<file path="src/rtl/attack_responder.sv">
// attack_responder
//   Turn-side responder to the game-control FSM. Runs the per-turn timeout
//   counter, validates player shot coordinates and, after a timeout, picks a
//   random on-board shot from a free-running 6-bit LFSR.
//
// Ports
//   clk, rst_n             clock, asynchronous active-low reset
//   en_attack_p1/p2        FSM attack-phase enables (p1 wins if both high)
//   en_attack_random       FSM random-attack phase
//   en_check               FSM check phase (observed only)
//   fire_p1/p2             single-cycle fire pulses
//   target[5:0]            shot coordinate, row=[5:3], col=[2:0]
//   end_attack_p1/p2       one-cycle pulse: shot accepted for that player
//   timeout                level: turn time expired
//   current_player[1:0]    01=P1, 10=P2, 00=none
//   attack_row/col[2:0]    latched coordinate of last accepted shot
//   attack_valid           one-cycle pulse alongside end_attack_*
//   seconds_left[4:0]      (TURN_SECONDS_EN only) whole seconds left in turn
//
// Optional feature macro: TURN_SECONDS_EN adds CYCLES_PER_SEC and
// seconds_left. With the macro undefined the port and its logic are absent.
//
// state        | meaning
// -------------+---------------------------------------------------------
// ST_IDLE      | waiting for an attack-phase enable
// ST_WAIT_P1   | player 1 turn, timer running
// ST_WAIT_P2   | player 2 turn, timer running
// ST_TIMED_OUT | turn expired, timeout held until random phase starts
// ST_RANDOM    | drawing LFSR values until one lands on the board

module attack_responder #(
  parameter int         BOARD_N        = 5,
  parameter int         TIMEOUT_CYCLES = 750000000,
  parameter int         CNT_W          = 30,
  parameter logic [5:0] LFSR_SEED      = 6'h2B
`ifdef TURN_SECONDS_EN
  , parameter int       CYCLES_PER_SEC = 50000000
`endif
) (
  input  logic       clk,
  input  logic       rst_n,
  input  logic       en_attack_p1,
  input  logic       en_attack_p2,
  input  logic       en_attack_random,
  input  logic       en_check,
  input  logic       fire_p1,
  input  logic       fire_p2,
  input  logic [5:0] target,
  output logic       end_attack_p1,
  output logic       end_attack_p2,
  output logic       timeout,
  output logic [1:0] current_player,
  output logic [2:0] attack_row,
  output logic [2:0] attack_col,
  output logic       attack_valid
`ifdef TURN_SECONDS_EN
  , output logic [4:0] seconds_left
`endif
);

  typedef enum logic [2:0] {
    ST_IDLE,
    ST_WAIT_P1,
    ST_WAIT_P2,
    ST_TIMED_OUT,
    ST_RANDOM
  } state_t;

  localparam logic [CNT_W-1:0] TIMER_LAST = CNT_W'(TIMEOUT_CYCLES - 1);
  // Compared at 4 bits so BOARD_N = 8 still admits every 3-bit coordinate.
  localparam logic [3:0]       BOARD_LIM  = 4'(BOARD_N);

  function automatic logic on_board(input logic [5:0] coord);
    return ({1'b0, coord[5:3]} < BOARD_LIM) && ({1'b0, coord[2:0]} < BOARD_LIM);
  endfunction

  state_t           state;
  logic [CNT_W-1:0] timer;
  logic [5:0]       lfsr;

  // The check phase needs no action here; the input is kept for interface
  // symmetry with the game-control FSM.
  logic unused_en_check;
  assign unused_en_check = en_check;

  // Both WAIT states share one branch; these pick the owning player's inputs.
  logic in_wait;
  logic wait_en;
  logic wait_shot;
  logic timer_done;
  logic wait_stay;

  assign in_wait    = (state == ST_WAIT_P1) || (state == ST_WAIT_P2);
  assign wait_en    = (state == ST_WAIT_P1) ? en_attack_p1 : en_attack_p2;
  assign wait_shot  = ((state == ST_WAIT_P1) ? fire_p1 : fire_p2) && on_board(target);
  assign timer_done = (timer == TIMER_LAST);
  assign wait_stay  = in_wait && wait_en && !wait_shot && !timer_done;

  // x^6 + x^5 + 1, maximal length 63; runs in every state.
  always_ff @(posedge clk or negedge rst_n) begin
    if (!rst_n) begin
      lfsr <= LFSR_SEED;
    end else begin
      lfsr <= {lfsr[4:0], lfsr[5] ^ lfsr[4]};
    end
  end

  always_ff @(posedge clk or negedge rst_n) begin
    if (!rst_n) begin
      state          <= ST_IDLE;
      timer          <= '0;
      end_attack_p1  <= 1'b0;
      end_attack_p2  <= 1'b0;
      timeout        <= 1'b0;
      current_player <= 2'b00;
      attack_row     <= 3'd0;
      attack_col     <= 3'd0;
      attack_valid   <= 1'b0;
    end else begin
      end_attack_p1 <= 1'b0;
      end_attack_p2 <= 1'b0;
      attack_valid  <= 1'b0;

      case (state)
        ST_IDLE: begin
          if (en_attack_p1) begin
            state          <= ST_WAIT_P1;
            current_player <= 2'b01;
            timer          <= '0;
          end else if (en_attack_p2) begin
            state          <= ST_WAIT_P2;
            current_player <= 2'b10;
            timer          <= '0;
          end else if (en_attack_random) begin
            state <= ST_RANDOM;
          end
        end

        ST_WAIT_P1, ST_WAIT_P2: begin
          if (!wait_en) begin
            state <= ST_IDLE;
            timer <= '0;
          end else if (wait_shot) begin
            // A valid shot on the terminal cycle beats the timeout.
            attack_row    <= target[5:3];
            attack_col    <= target[2:0];
            end_attack_p1 <= (state == ST_WAIT_P1);
            end_attack_p2 <= (state == ST_WAIT_P2);
            attack_valid  <= 1'b1;
            state         <= ST_IDLE;
            timer         <= '0;
          end else if (timer_done) begin
            timeout <= 1'b1;
            state   <= ST_TIMED_OUT;
            timer   <= '0;
          end else begin
            timer <= timer + CNT_W'(1);
          end
        end

        ST_TIMED_OUT: begin
          if (en_attack_random) begin
            timeout <= 1'b0;
            state   <= ST_RANDOM;
          end
        end

        ST_RANDOM: begin
          if (!en_attack_random) begin
            state <= ST_IDLE;
          end else if (on_board(lfsr)) begin
            attack_row <= lfsr[5:3];
            attack_col <= lfsr[2:0];
            // With no player recorded yet the random shot is credited to p1.
            if (current_player == 2'b10) begin
              end_attack_p2 <= 1'b1;
            end else begin
              end_attack_p1 <= 1'b1;
            end
            attack_valid <= 1'b1;
            state        <= ST_IDLE;
          end
        end

        default: begin
          state <= ST_IDLE;
          timer <= '0;
        end
      endcase
    end
  end

`ifdef TURN_SECONDS_EN
  localparam int SECS = (TIMEOUT_CYCLES + CYCLES_PER_SEC - 1) / CYCLES_PER_SEC;
  localparam logic [CNT_W-1:0] SEC_LAST = CNT_W'(CYCLES_PER_SEC - 1);

  logic [CNT_W-1:0] sec_cnt;
  logic             wait_entry;

  assign wait_entry = (state == ST_IDLE) && (en_attack_p1 || en_attack_p2);

  // Driven from the next-state conditions so the count reads 0 exactly when
  // the FSM is outside the WAIT states.
  always_ff @(posedge clk or negedge rst_n) begin
    if (!rst_n) begin
      seconds_left <= 5'd0;
      sec_cnt      <= '0;
    end else if (wait_entry) begin
      seconds_left <= 5'(SECS);
      sec_cnt      <= '0;
    end else if (wait_stay) begin
      if (sec_cnt == SEC_LAST) begin
        sec_cnt <= '0;
        if (seconds_left != 5'd0) begin
          seconds_left <= seconds_left - 5'd1;
        end
      end else begin
        sec_cnt <= sec_cnt + CNT_W'(1);
      end
    end else begin
      seconds_left <= 5'd0;
      sec_cnt      <= '0;
    end
  end
`else
  logic unused_wait_stay;
  assign unused_wait_stay = wait_stay;
`endif

endmodule

</file>
<file path="config.mk">
export PLATFORM = ihp-sg13g2
export DESIGN_NAME = attack_responder
export DESIGN_NICKNAME = d
export VERILOG_FILES = /design/src/rtl/attack_responder.sv
export SDC_FILE = /design/constraint.sdc
export NUM_CORES = 1
export LEC_CHECK = 0
export BUFFER_PORTS_ARGS = -buffer_cell sg13g2_buf_4
export CAP_MARGIN = 20
export CORE_MARGIN = 20
export CORE_UTILIZATION = 40
export CTS_BUF_LIST = sg13g2_buf_4 sg13g2_buf_8 sg13g2_buf_16
export CTS_CLUSTER_SIZE = 5
export DETAILED_ROUTE_END_ITERATION = 8
export SLEW_MARGIN = 5
export SYNTH_ARGS = -nofsm -noshare
export SYNTH_HDL_FRONTEND = slang
export SYNTH_SLANG_ARGS = --single-unit
</file>
<file path="constraint.sdc">
create_clock -name clk -period 1.7 [get_ports clk]
set_input_delay 0.085 -clock clk [delete_from_list [all_inputs] [get_ports clk]]
set_output_delay 0.085 -clock clk [all_outputs]
set_load 0.05 [all_outputs]
</file>
==> reports/metrics.csv, run 1 <==
stage,metric,value,unit
worst_setup_path,FF-to-FF path depth,6,
yosys,Unique masters post-synth,36,
routing,final WL,8.587,mm
layout,Util after Layout,47.21,%
sta,max-fanout violation count,0,
floorplan,die area,23130,um^2
worst_setup_path,reg-to-reg endpoint,timer[23],
placed_design,dpl hpwl,6.615,mm
run,max cap viols,0,
cts,CTS Buffer Depth,2,
power,leakage,409.9,nW
sta,RSZ-0062 raised after global routing,no,
yosys,syn avg cell area,16.26,um^2
layout,Fill cells,724,
grt,initial antenna violation count,0,
worst_setup_path,Worst setup SP type,register,
floorplan,Die H,152.1,um
worst_setup_path,"Arr. time, crit path",1.64,ns
floorplan,row cnt,28,
grt,vias in the first global route,2393,
grt,largest net degree at the start of global routing,9,
grt,GRT Overall Usage,5.165,%
placed_design,dpl cells,348,
worst_setup_path,R2R setup slack,0.18,ns
yosys,Mapped Area,5024,um^2
routing,drt first-iter violations,124,
hold_path,Hold Path Class,input port to register,
sta,Max-slew headroom,88.33,%
sta,worst slew pin tran,0.2927,ns
cts,CTS tree,done,
worst_setup_path,Setup CP Type,register to register,
routing,WL/cell,23.72,um
worst_setup_path,CP endpoint kind,register,
routing,first-pass iteration count of the detailed router,4,
cts,Hold Buf Count CTS,0,
cts,H-tree Lvls,3,
hold_path,worst hold path depth,2,
grt,first-pass GRT wire length,14.08,mm
hold_path,Hold Path End,current_player[1],
worst_setup_path,RR Startpoint,timer[1],
cts,# resized after CTS,0,
sta,Slew Limit Fails,0,
routing,Via Count,2309,
grt,GRT Residual Overflow,0,
yosys,ys flop type,dfrbpq_1,
routing,WL Metal4,102,um
power,maximum VDD drop,6945,uV
sta,Fmax,656.8,MHz
sta,skew final,0.006390,ns
sta,fraction of the cycle the final worst path needs,89.57,%
sta,min Tclk post-route,1.523,ns
cts,clock sinks,51,
yosys,synth warn,1,
sta,Hold WS,0.02343,ns
layout,Register Area,2498,um^2
routing,vias per cell,6.378,
floorplan,die width,152.1,um
sta,"Hold Violations, Final",0,
status,outcome,completed,
layout,"most common cell after layout, fill and taps aside",dfrbpq_1,
sta,setup total negative slack,0,ns
placed_design,Routability Congestion,0.4707,
layout,Final Non-Filler Cells,362,
cts,TritonCTS Buffers,9,
yosys,register bit count reported by yosys,51,
layout,Area Growth Syn to Fin,11.23,%
yosys,sequential fraction of the synthesis area,49.73,%
routing,post-route ant nets,0,
worst_setup_path,crit path max fanout,8,
layout,"commonest cells after routing, fill and taps aside","dfrbpq_1 (51), o21ai_1 (45), buf_4 (33)",
power,Total Power,3.358,mW
routing,DR WL Metal3,3.687,mm
worst_setup_path,Worst Path Required,1.82,ns
sta,endpoints failing setup,0,
hold_path,Hold Crit Start,en_attack_p1,
layout,final net count,373,
layout,ant diodes,0,
cts,Clock Tree Root,buf_4,
floorplan,number of top-level pins,26,
routing,drc violations,0,
layout,Multi-input gate area,2270,um^2
layout,fraction of layout cells with a size suffix above 1,12.98,%
cts,Clock Latency Late Sink,0.23,ns
floorplan,Tap Cells,0,
placed_design,I/O Buffers,24,
yosys,Mapped Nets,323,
yosys,Synth Instances,309,
power,Power Density,600.8,nW/um^2
floorplan,Initial Util,42.44,%
cts,Post-CTS Setup Inserts,0,
floorplan,core area,11840,um^2
routing,Metal2 Routed Length,4.780,mm
cts,Worst-path clk slew,0.05,ns
cell usage after synthesis (2+ instances only):
master	count	area (um^2)
nor2_2	3	32.66
and4_1	4	58.06
a22oi_1	6	65.09
nor2_1	14	101.6
mux2_1	10	181.4
a21oi_1	26	235.9
nand2b_1	5	45.36
and3_1	4	50.80
a21o_1	6	76.20
or2_1	6	54.43
nand4_1	12	130.6
dfrbpq_1	51	2498
o21ai_1	45	408.2
nor3_2	2	32.66
xor2_1	3	43.55
and2_1	6	54.43
nor4_2	3	65.32
nand2_1	29	210.5
buf_1	5	36.29
nor2b_1	3	27.22
nor4_1	6	65.32
nand3_1	15	136.1
nor3_1	8	72.58
buf_4	5	72.58
inv_1	21	114.3
cell families after synthesis:
family	after synthesis	share of synthesized area, %
buf+inv	33	5.092
simple gates	126	24.20
xor+xnor	4	1.156
compound gates	85	16.21
mux	10	3.612
flops	51	49.73
through the flow:
| step | area, um^2 | setup slack [ns] |
|---|---|---|
| CTS | 5588 | 0.1609 |
| floorplan | 5024 | 0.3976 |
| global route | 5588 | 0.01431 |
| global placement | 5431 | 0.1950 |
| finish | 5588 | 0.1774 |
| detailed placement | 5431 | 0.1746 |
how the worst max path moves through the flow:
stage / start / end / slack [ns] / cells after the start
2_1_floorplan: timer[0] / timer[23] / 0.40 / 7
3_3_place_gp: timer[1] / timer[10] / 0.20 / 6
3_5_place_dp: timer[1] / timer[10] / 0.17 / 6
6_report: timer[1] / timer[23] / 0.18 / 6
5_1_grt: state[1] / timer[6] / 0.01 / 8
4_1_cts: timer[1] / timer[18] / 0.16 / 6
state kept, by name (all words and copies together), names as in the netlist:
name,flops
current_player,2
timer,30
attack_row,3
timeout,1
attack_valid,1
end_attack_p1,1
lfsr,6
end_attack_p2,1
state,3
attack_col,3
worst max-delay path, stage by stage, from the launching register on:
cell	delay, ns
dfrbpq_1	0.23
nand3_1	0.24
or3_1	0.22
nor4_2	0.25
or2_1	0.25
o21ai_1	0.11
a21o_1	0.12
where the power goes:
group	total [mW]	switching, mW	internal, mW
Clock	0.474	0.270	0.204
Combinational	0.977	0.613	0.364
Sequential	1.91	0.0788	1.83
Total	3.36	0.962	2.40
layout make-up:
type                       count  area share, %
clock buffer                   9          2.338
sequential                    51          44.71
clock inverter                 5         0.4870
multi-input combinational    225          40.62
inverter                      21          2.045
timing repair buffer          51          9.805
metal layers:
metal / part of all wire (%) / vias to the layer above / track usage (%)
Metal1: - / 1240 / -
Metal2: 56 / 1038 / 13.27
Metal3: 43 / 29 / 8.002
Metal4: 1.2 / 2 / 0
Metal5: 0.20 / - / 0
(Power assumes the default switching activity.)
==> inputs of run 2 (changes only) <==
--- a/config.mk
+++ b/config.mk
@@ -5,13 +5,14 @@
 export SDC_FILE = /design/constraint.sdc
 export NUM_CORES = 1
 export LEC_CHECK = 0
-export BUFFER_PORTS_ARGS = -buffer_cell sg13g2_buf_4
+export BUFFER_PORTS_ARGS = -buffer_cell sg13g2_buf_2
 export CAP_MARGIN = 20
 export CORE_MARGIN = 20
 export CORE_UTILIZATION = 40
 export CTS_BUF_LIST = sg13g2_buf_4 sg13g2_buf_8 sg13g2_buf_16
 export CTS_CLUSTER_SIZE = 5
 export DETAILED_ROUTE_END_ITERATION = 8
+export SKIP_LAST_GASP = 1
 export SLEW_MARGIN = 5
 export SYNTH_ARGS = -nofsm -noshare
 export SYNTH_HDL_FRONTEND = slang
==> reports/metrics.csv, run 2 (same netlist as run 1, synthesis figures left out) <==
stage,metric,value,unit
status,outcome,completed,
floorplan,Die H,152.1,um
cts,TritonCTS Buffers,9,
power,Power Density,600.7,nW/um^2
layout,Largest regs,"timer x30, lfsr x6",
power,power share of the combinational group,27.5,%
placed_design,dpl hpwl,6.423,mm
sta,Slew Limit Fails,0,
grt,first-pass GRT wire length,13.59,mm
grt,vias in the first global route,2315,
worst_setup_path,crit path cell chain,"nand3_1, or4_1, nor2_2, nand3_1, a21o_1, a21o_1",
worst_setup_path,Crit path buffers/inverters,0,
layout,"commonest cells after routing, fill and taps aside","dfrbpq_1 (51), o21ai_1 (45), nand2_1 (29)",
power,clock power share,14.4,%
power,Sw Pwr,0.9463,mW
floorplan,core area,11840,um^2
routing,first-pass iteration count of the detailed router,4,
layout,Area Growth Syn to Fin,8.884,%
worst_setup_path,Worst Path Required,1.83,ns
sta,Fmax,655.1,MHz
worst_setup_path,RR Startpoint,timer[0],
routing,WL/cell,23.29,um
routing,final WL,8.409,mm
sta,fraction of the cycle the final worst path needs,89.79,%
grt,largest net degree at the start of global routing,9,
routing,drt first-iter violations,130,
grt,GRT Overall Usage,5.088,%
layout,"most common cell after layout, fill and taps aside",dfrbpq_1,
floorplan,die area,23130,um^2
floorplan,row cnt,28,
power,leakage,418.6,nW
cts,Post-CTS Setup Inserts,0,
layout,ant diodes,0,
routing,vias per cell,6.357,
floorplan,die width,152.1,um
power,Total Power,3.286,mW
cts,clock sinks,51,
cts,Clock Latency Late Sink,0.24,ns
placed_design,DP Worst Slack,0.1845,ns
hold_path,Hold Path Class,input port to register,
worst_setup_path,CP endpoint kind,register,
routing,post-route ant nets,0,
power,maximum VDD drop,4733,uV
worst_setup_path,Setup crit start,timer[0],
cts,Hold Buf Count CTS,0,
worst_setup_path,Critical-path top delay cell,or4_1,
sta,max-fanout violation count,0,
layout,max reg flops,30,
sta,worst slew pin tran,0.2797,ns
floorplan,number of top-level pins,26,
cts,# resized after CTS,0,
floorplan,Initial Util,42.44,%
sta,Max-slew headroom,88.85,%
sta,setup total negative slack,0,ns
worst_setup_path,Setup CP Type,register to register,
layout,fraction of layout cells with a size suffix above 1,13.02,%
worst_setup_path,Worst setup SP type,register,
run,max cap viols,0,
power,sequential power share,58.2,%
worst_setup_path,Crit path max-delay family,simple AND/OR/NAND/NOR gates,
worst_setup_path,CP max stage delay,0.39,ns
worst_setup_path,"Arr. time, crit path",1.65,ns
layout,final net count,372,
cts,Clock Tree Root,buf_4,
power,Switching Share,28.79,%
layout,Top reg by flops,timer,
placed_design,Routability Congestion,0.4751,
worst_setup_path,crit path max fanout,8,
placed_design,I/O Buffers,24,
cts,CTS Buffer Depth,2,
routing,drc violations,0,
grt,GRT Residual Overflow,0,
floorplan,Tap Cells,0,
cts,H-tree Lvls,3,
sta,skew final,0.005041,ns
sta,min Tclk post-route,1.526,ns
hold_path,Hold Crit Start,en_attack_p1,
power,internal power,2.340,mW
routing,Via Count,2295,
cts,CTS tree,done,
sta,setup slack after layout,0.1735,ns
layout,Util after Layout,46.21,%
sta,"Hold Violations, Final",0,
cts,Worst-path clk slew,0.05,ns
sta,endpoints failing setup,0,
sta,RSZ-0062 raised after global routing,no,
grt,initial antenna violation count,0,
[run 2: cell types whose count changed in the layout (fill, tap and decap cells not counted)]
cell / delta
buf_8: +1
buf_1: -1
buf_4: -23
buf_2: +22
[run 2: area by class of cell]
type	count	area (um^2)
Fill cell	708	6367
Sequential cell	51	2498
Multi-Input combinational cell	225	2270
Timing Repair Buffer	50	430.0
Clock buffer	9	130.6
Inverter	21	114.3
Clock inverter	5	27.22
[run 2: worst register-to-register path, stage delays in order (launching register included)]
cell	delay, ns
dfrbpq_1	0.26
nand3_1	0.25
or4_1	0.39
nor2_2	0.15
nand3_1	0.13
a21o_1	0.14
a21o_1	0.11
[run 2: layer usage]
layer   vias up  global-route usage (%)  wire, um
Metal5        -                       0         0
Metal4        0                 0.03932       154
Metal3       39                   7.704      3502
Metal2     1018                   13.27      4752
Metal1     1238                       -         -
[run 2: stage by stage]
stage | std cells | instance area (um^2) | hold slack (ns)
floorplan | 309 | 5024 | 0.1642
global placement | 347 | 5313 | 0.2161
detailed placement | 347 | 5313 | 0.2188
CTS | 361 | 5470 | 0.01849
global route | 361 | 5470 | 0.01248
finish | 361 | 5470 | 0.03469
[run 2: power by group through the flow]
stage                     logic [mW]  clock network [mW]  registers [mW]
final                          0.903               0.472            1.91
after CTS                      0.913               0.492            1.91
after floorplan                0.504                   0            2.10
after global routing           0.997               0.541            1.92
after global placement         0.902                   0            1.93
after detailed placement       0.905                   0            1.94
[run 2: path summary, 6_finish.rpt]
check | to | slack [ns] | cells after the start
hold / removal | current_player[1] | 0.03 | 2
max in group asynchronous | timer[12] | 1.10 | 3
setup / recovery | timer[27] | 0.17 | 6
setup reg to reg | timer[27] | 0.17 | 6
hold reg to reg | lfsr[1] | 0.23 | 0
min in group asynchronous | attack_row[1] | 0.06 | 1
==> inputs of run 3 (changes only) <==
--- a/config.mk
+++ b/config.mk
@@ -5,13 +5,13 @@
 export SDC_FILE = /design/constraint.sdc
 export NUM_CORES = 1
 export LEC_CHECK = 0
-export BUFFER_PORTS_ARGS = -buffer_cell sg13g2_buf_2
 export CAP_MARGIN = 20
 export CORE_MARGIN = 20
 export CORE_UTILIZATION = 40
 export CTS_BUF_LIST = sg13g2_buf_4 sg13g2_buf_8 sg13g2_buf_16
 export CTS_CLUSTER_SIZE = 5
 export DETAILED_ROUTE_END_ITERATION = 8
+export DONT_BUFFER_PORTS = 1
 export SKIP_LAST_GASP = 1
 export SLEW_MARGIN = 5
 export SYNTH_ARGS = -nofsm -noshare
==> reports/metrics.csv, run 3 (same netlist as run 1, synthesis figures left out) <==
stage,metric,value,unit
floorplan,Initial Util,42.44,%
floorplan,row cnt,28,
grt,first-pass GRT wire length,13.81,mm
grt,Metal4 global-route usage,0,%
routing,final WL,8.830,mm
worst_setup_path,crit path max fanout,8,
status,outcome,completed,
floorplan,Die H,152.1,um
sta,fraction of the cycle the final worst path needs,88.48,%
cts,TritonCTS Buffers,9,
floorplan,core area,11840,um^2
cts,Clock Latency Late Sink,0.24,ns
sta,Slew Limit Fails,0,
cts,clock sinks,51,
layout,Fill cells,715,
placed_design,Routability Congestion,0.4709,
layout,Largest regs,"timer x30, lfsr x6",
grt,most used routing layer,Metal2,
power,maximum VDD drop,7912,uV
grt,GRT Residual Overflow,0,
grt,Metal3 Track Usage GR,8.241,%
cts,Clock Tree Root,buf_4,
sta,min Tclk post-route,1.504,ns
worst_setup_path,Worst setup SP type,register,
cts,H-tree Lvls,3,
sta,"Hold Violations, Final",0,
layout,Top reg by flops,timer,
grt,largest net degree at the start of global routing,52,
power,Total Power,3.248,mW
sta,setup slack after layout,0.1958,ns
layout,Area Growth Syn to Fin,6.212,%
routing,first-pass iteration count of the detailed router,4,
worst_setup_path,Setup CP Type,register to register,
power,Power Density,608.7,nW/um^2
sta,max-fanout violation count,0,
sta,Max-slew headroom,87.55,%
layout,ant diodes,0,
routing,drc violations,0,
routing,vias per cell,6.787,
layout,"commonest cells after routing, fill and taps aside","dfrbpq_1 (51), o21ai_1 (45), nand2_1 (29)",
sta,RSZ-0062 raised after global routing,no,
cts,CTS tree,done,
floorplan,die area,23130,um^2
placed_design,dpl cells,313,
layout,fraction of layout cells with a size suffix above 1,7.018,%
power,leakage,424.5,nW
hold_path,Hold Path Class,input port to register,
floorplan,Tap Cells,0,
routing,Via Count,2321,
layout,final net count,353,
placed_design,I/O Buffers,0,
grt,vias in the first global route,2249,
cts,Worst-path clk slew,0.05,ns
sta,worst slew pin tran,0.3123,ns
sta,Hold WS,0.02870,ns
worst_setup_path,CP endpoint kind,register,
sta,skew final,0.004512,ns
grt,GRT Overall Usage,5.152,%
layout,Final Non-Filler Cells,342,
floorplan,number of top-level pins,26,
worst_setup_path,Worst Path Required,1.82,ns
routing,drt first-iter violations,114,
placed_design,dpl hpwl,5.955,mm
sta,setup total negative slack,0,ns
cts,CTS Buffer Depth,2,
layout,max reg flops,30,
grt,initial antenna violation count,0,
floorplan,die width,152.1,um
grt,Metal2 Usage GRT,12.90,%
layout,"most common cell after layout, fill and taps aside",dfrbpq_1,
sta,Fmax,664.8,MHz
run,max cap viols,0,
routing,post-route ant nets,0,
placed_design,DP Worst Slack,0.1455,ns
routing,WL/cell,25.82,um
worst_setup_path,"Arr. time, crit path",1.63,ns
sta,endpoints failing setup,0,
[run 3: changes by cell type in the layout (fill, tap and decap cells not counted), sizes merged]
| cell | change |
|---|---|
| dlygate4sd3 | +5 |
| buf | -24 |
[run 3: layout make-up]
class / instances / area [um^2] / area share [%]
timing repair buffer: 31 / 284.9 / 5.338
clock inverter: 5 / 27.22 / 0.5100
sequential: 51 / 2498 / 46.82
clock buffer: 9 / 130.6 / 2.448
multi-input combinational: 225 / 2281 / 42.74
inverter: 21 / 114.3 / 2.142
[run 3: path summary, 6_finish.rpt]
path | startpoint | endpoint | slack, ns | cells past startpoint
hold reg to reg | lfsr[0] | lfsr[1] | 0.23 | 0
min in group asynchronous | rst_n | timer[6] | 0.53 | 2
hold / removal | en_attack_p2 | current_player[0] | 0.03 | 3
setup reg to reg | timer[9] | timer[27] | 0.20 | 7
max in group asynchronous | rst_n | lfsr[5] | 0.61 | 4
setup / recovery | timer[9] | timer[27] | 0.20 | 7
[run 3: what timing repair did]
item | 4_1_cts | 5_1_grt
setup buffers | 0 | 1
hold buffers | 5 | 0
endpoints found under the setup margin | 0 | 13
hold endpoints to repair | 55 | 0
gates resized for setup | 0 | 1
[run 3: where the power goes]
group | internal (mW) | total [mW] | switching, mW
clock network | 0.204 | 0.475 | 0.271
logic | 0.266 | 0.659 | 0.393
registers | 1.83 | 2.11 | 0.285
[run 3: layer usage]
metal	vias to the layer above	wire, um	share of wire [%]
Metal5	-	0	0
Metal4	0	133	1.5
Metal3	27	3819	43
Metal2	1088	4877	55
Metal1	1206	-	-
[run 3: critical path, stage by stage, from the launching register on]
cell      delay [ns]
dfrbpq_1        0.23
nand4_1         0.16
buf_1           0.13
or4_1           0.35
nor2_2          0.13
nand3_1         0.13
a21o_1          0.15
a21o_1          0.11
[run 3: metrics by stage]
step,cell area (um^2),utilization (%)
after global routing,5336,45.08
after floorplan,5024,-
final,5336,45.08
after CTS,5245,44.31
after detailed placement,5006,42.29
after global placement,5006,42.29
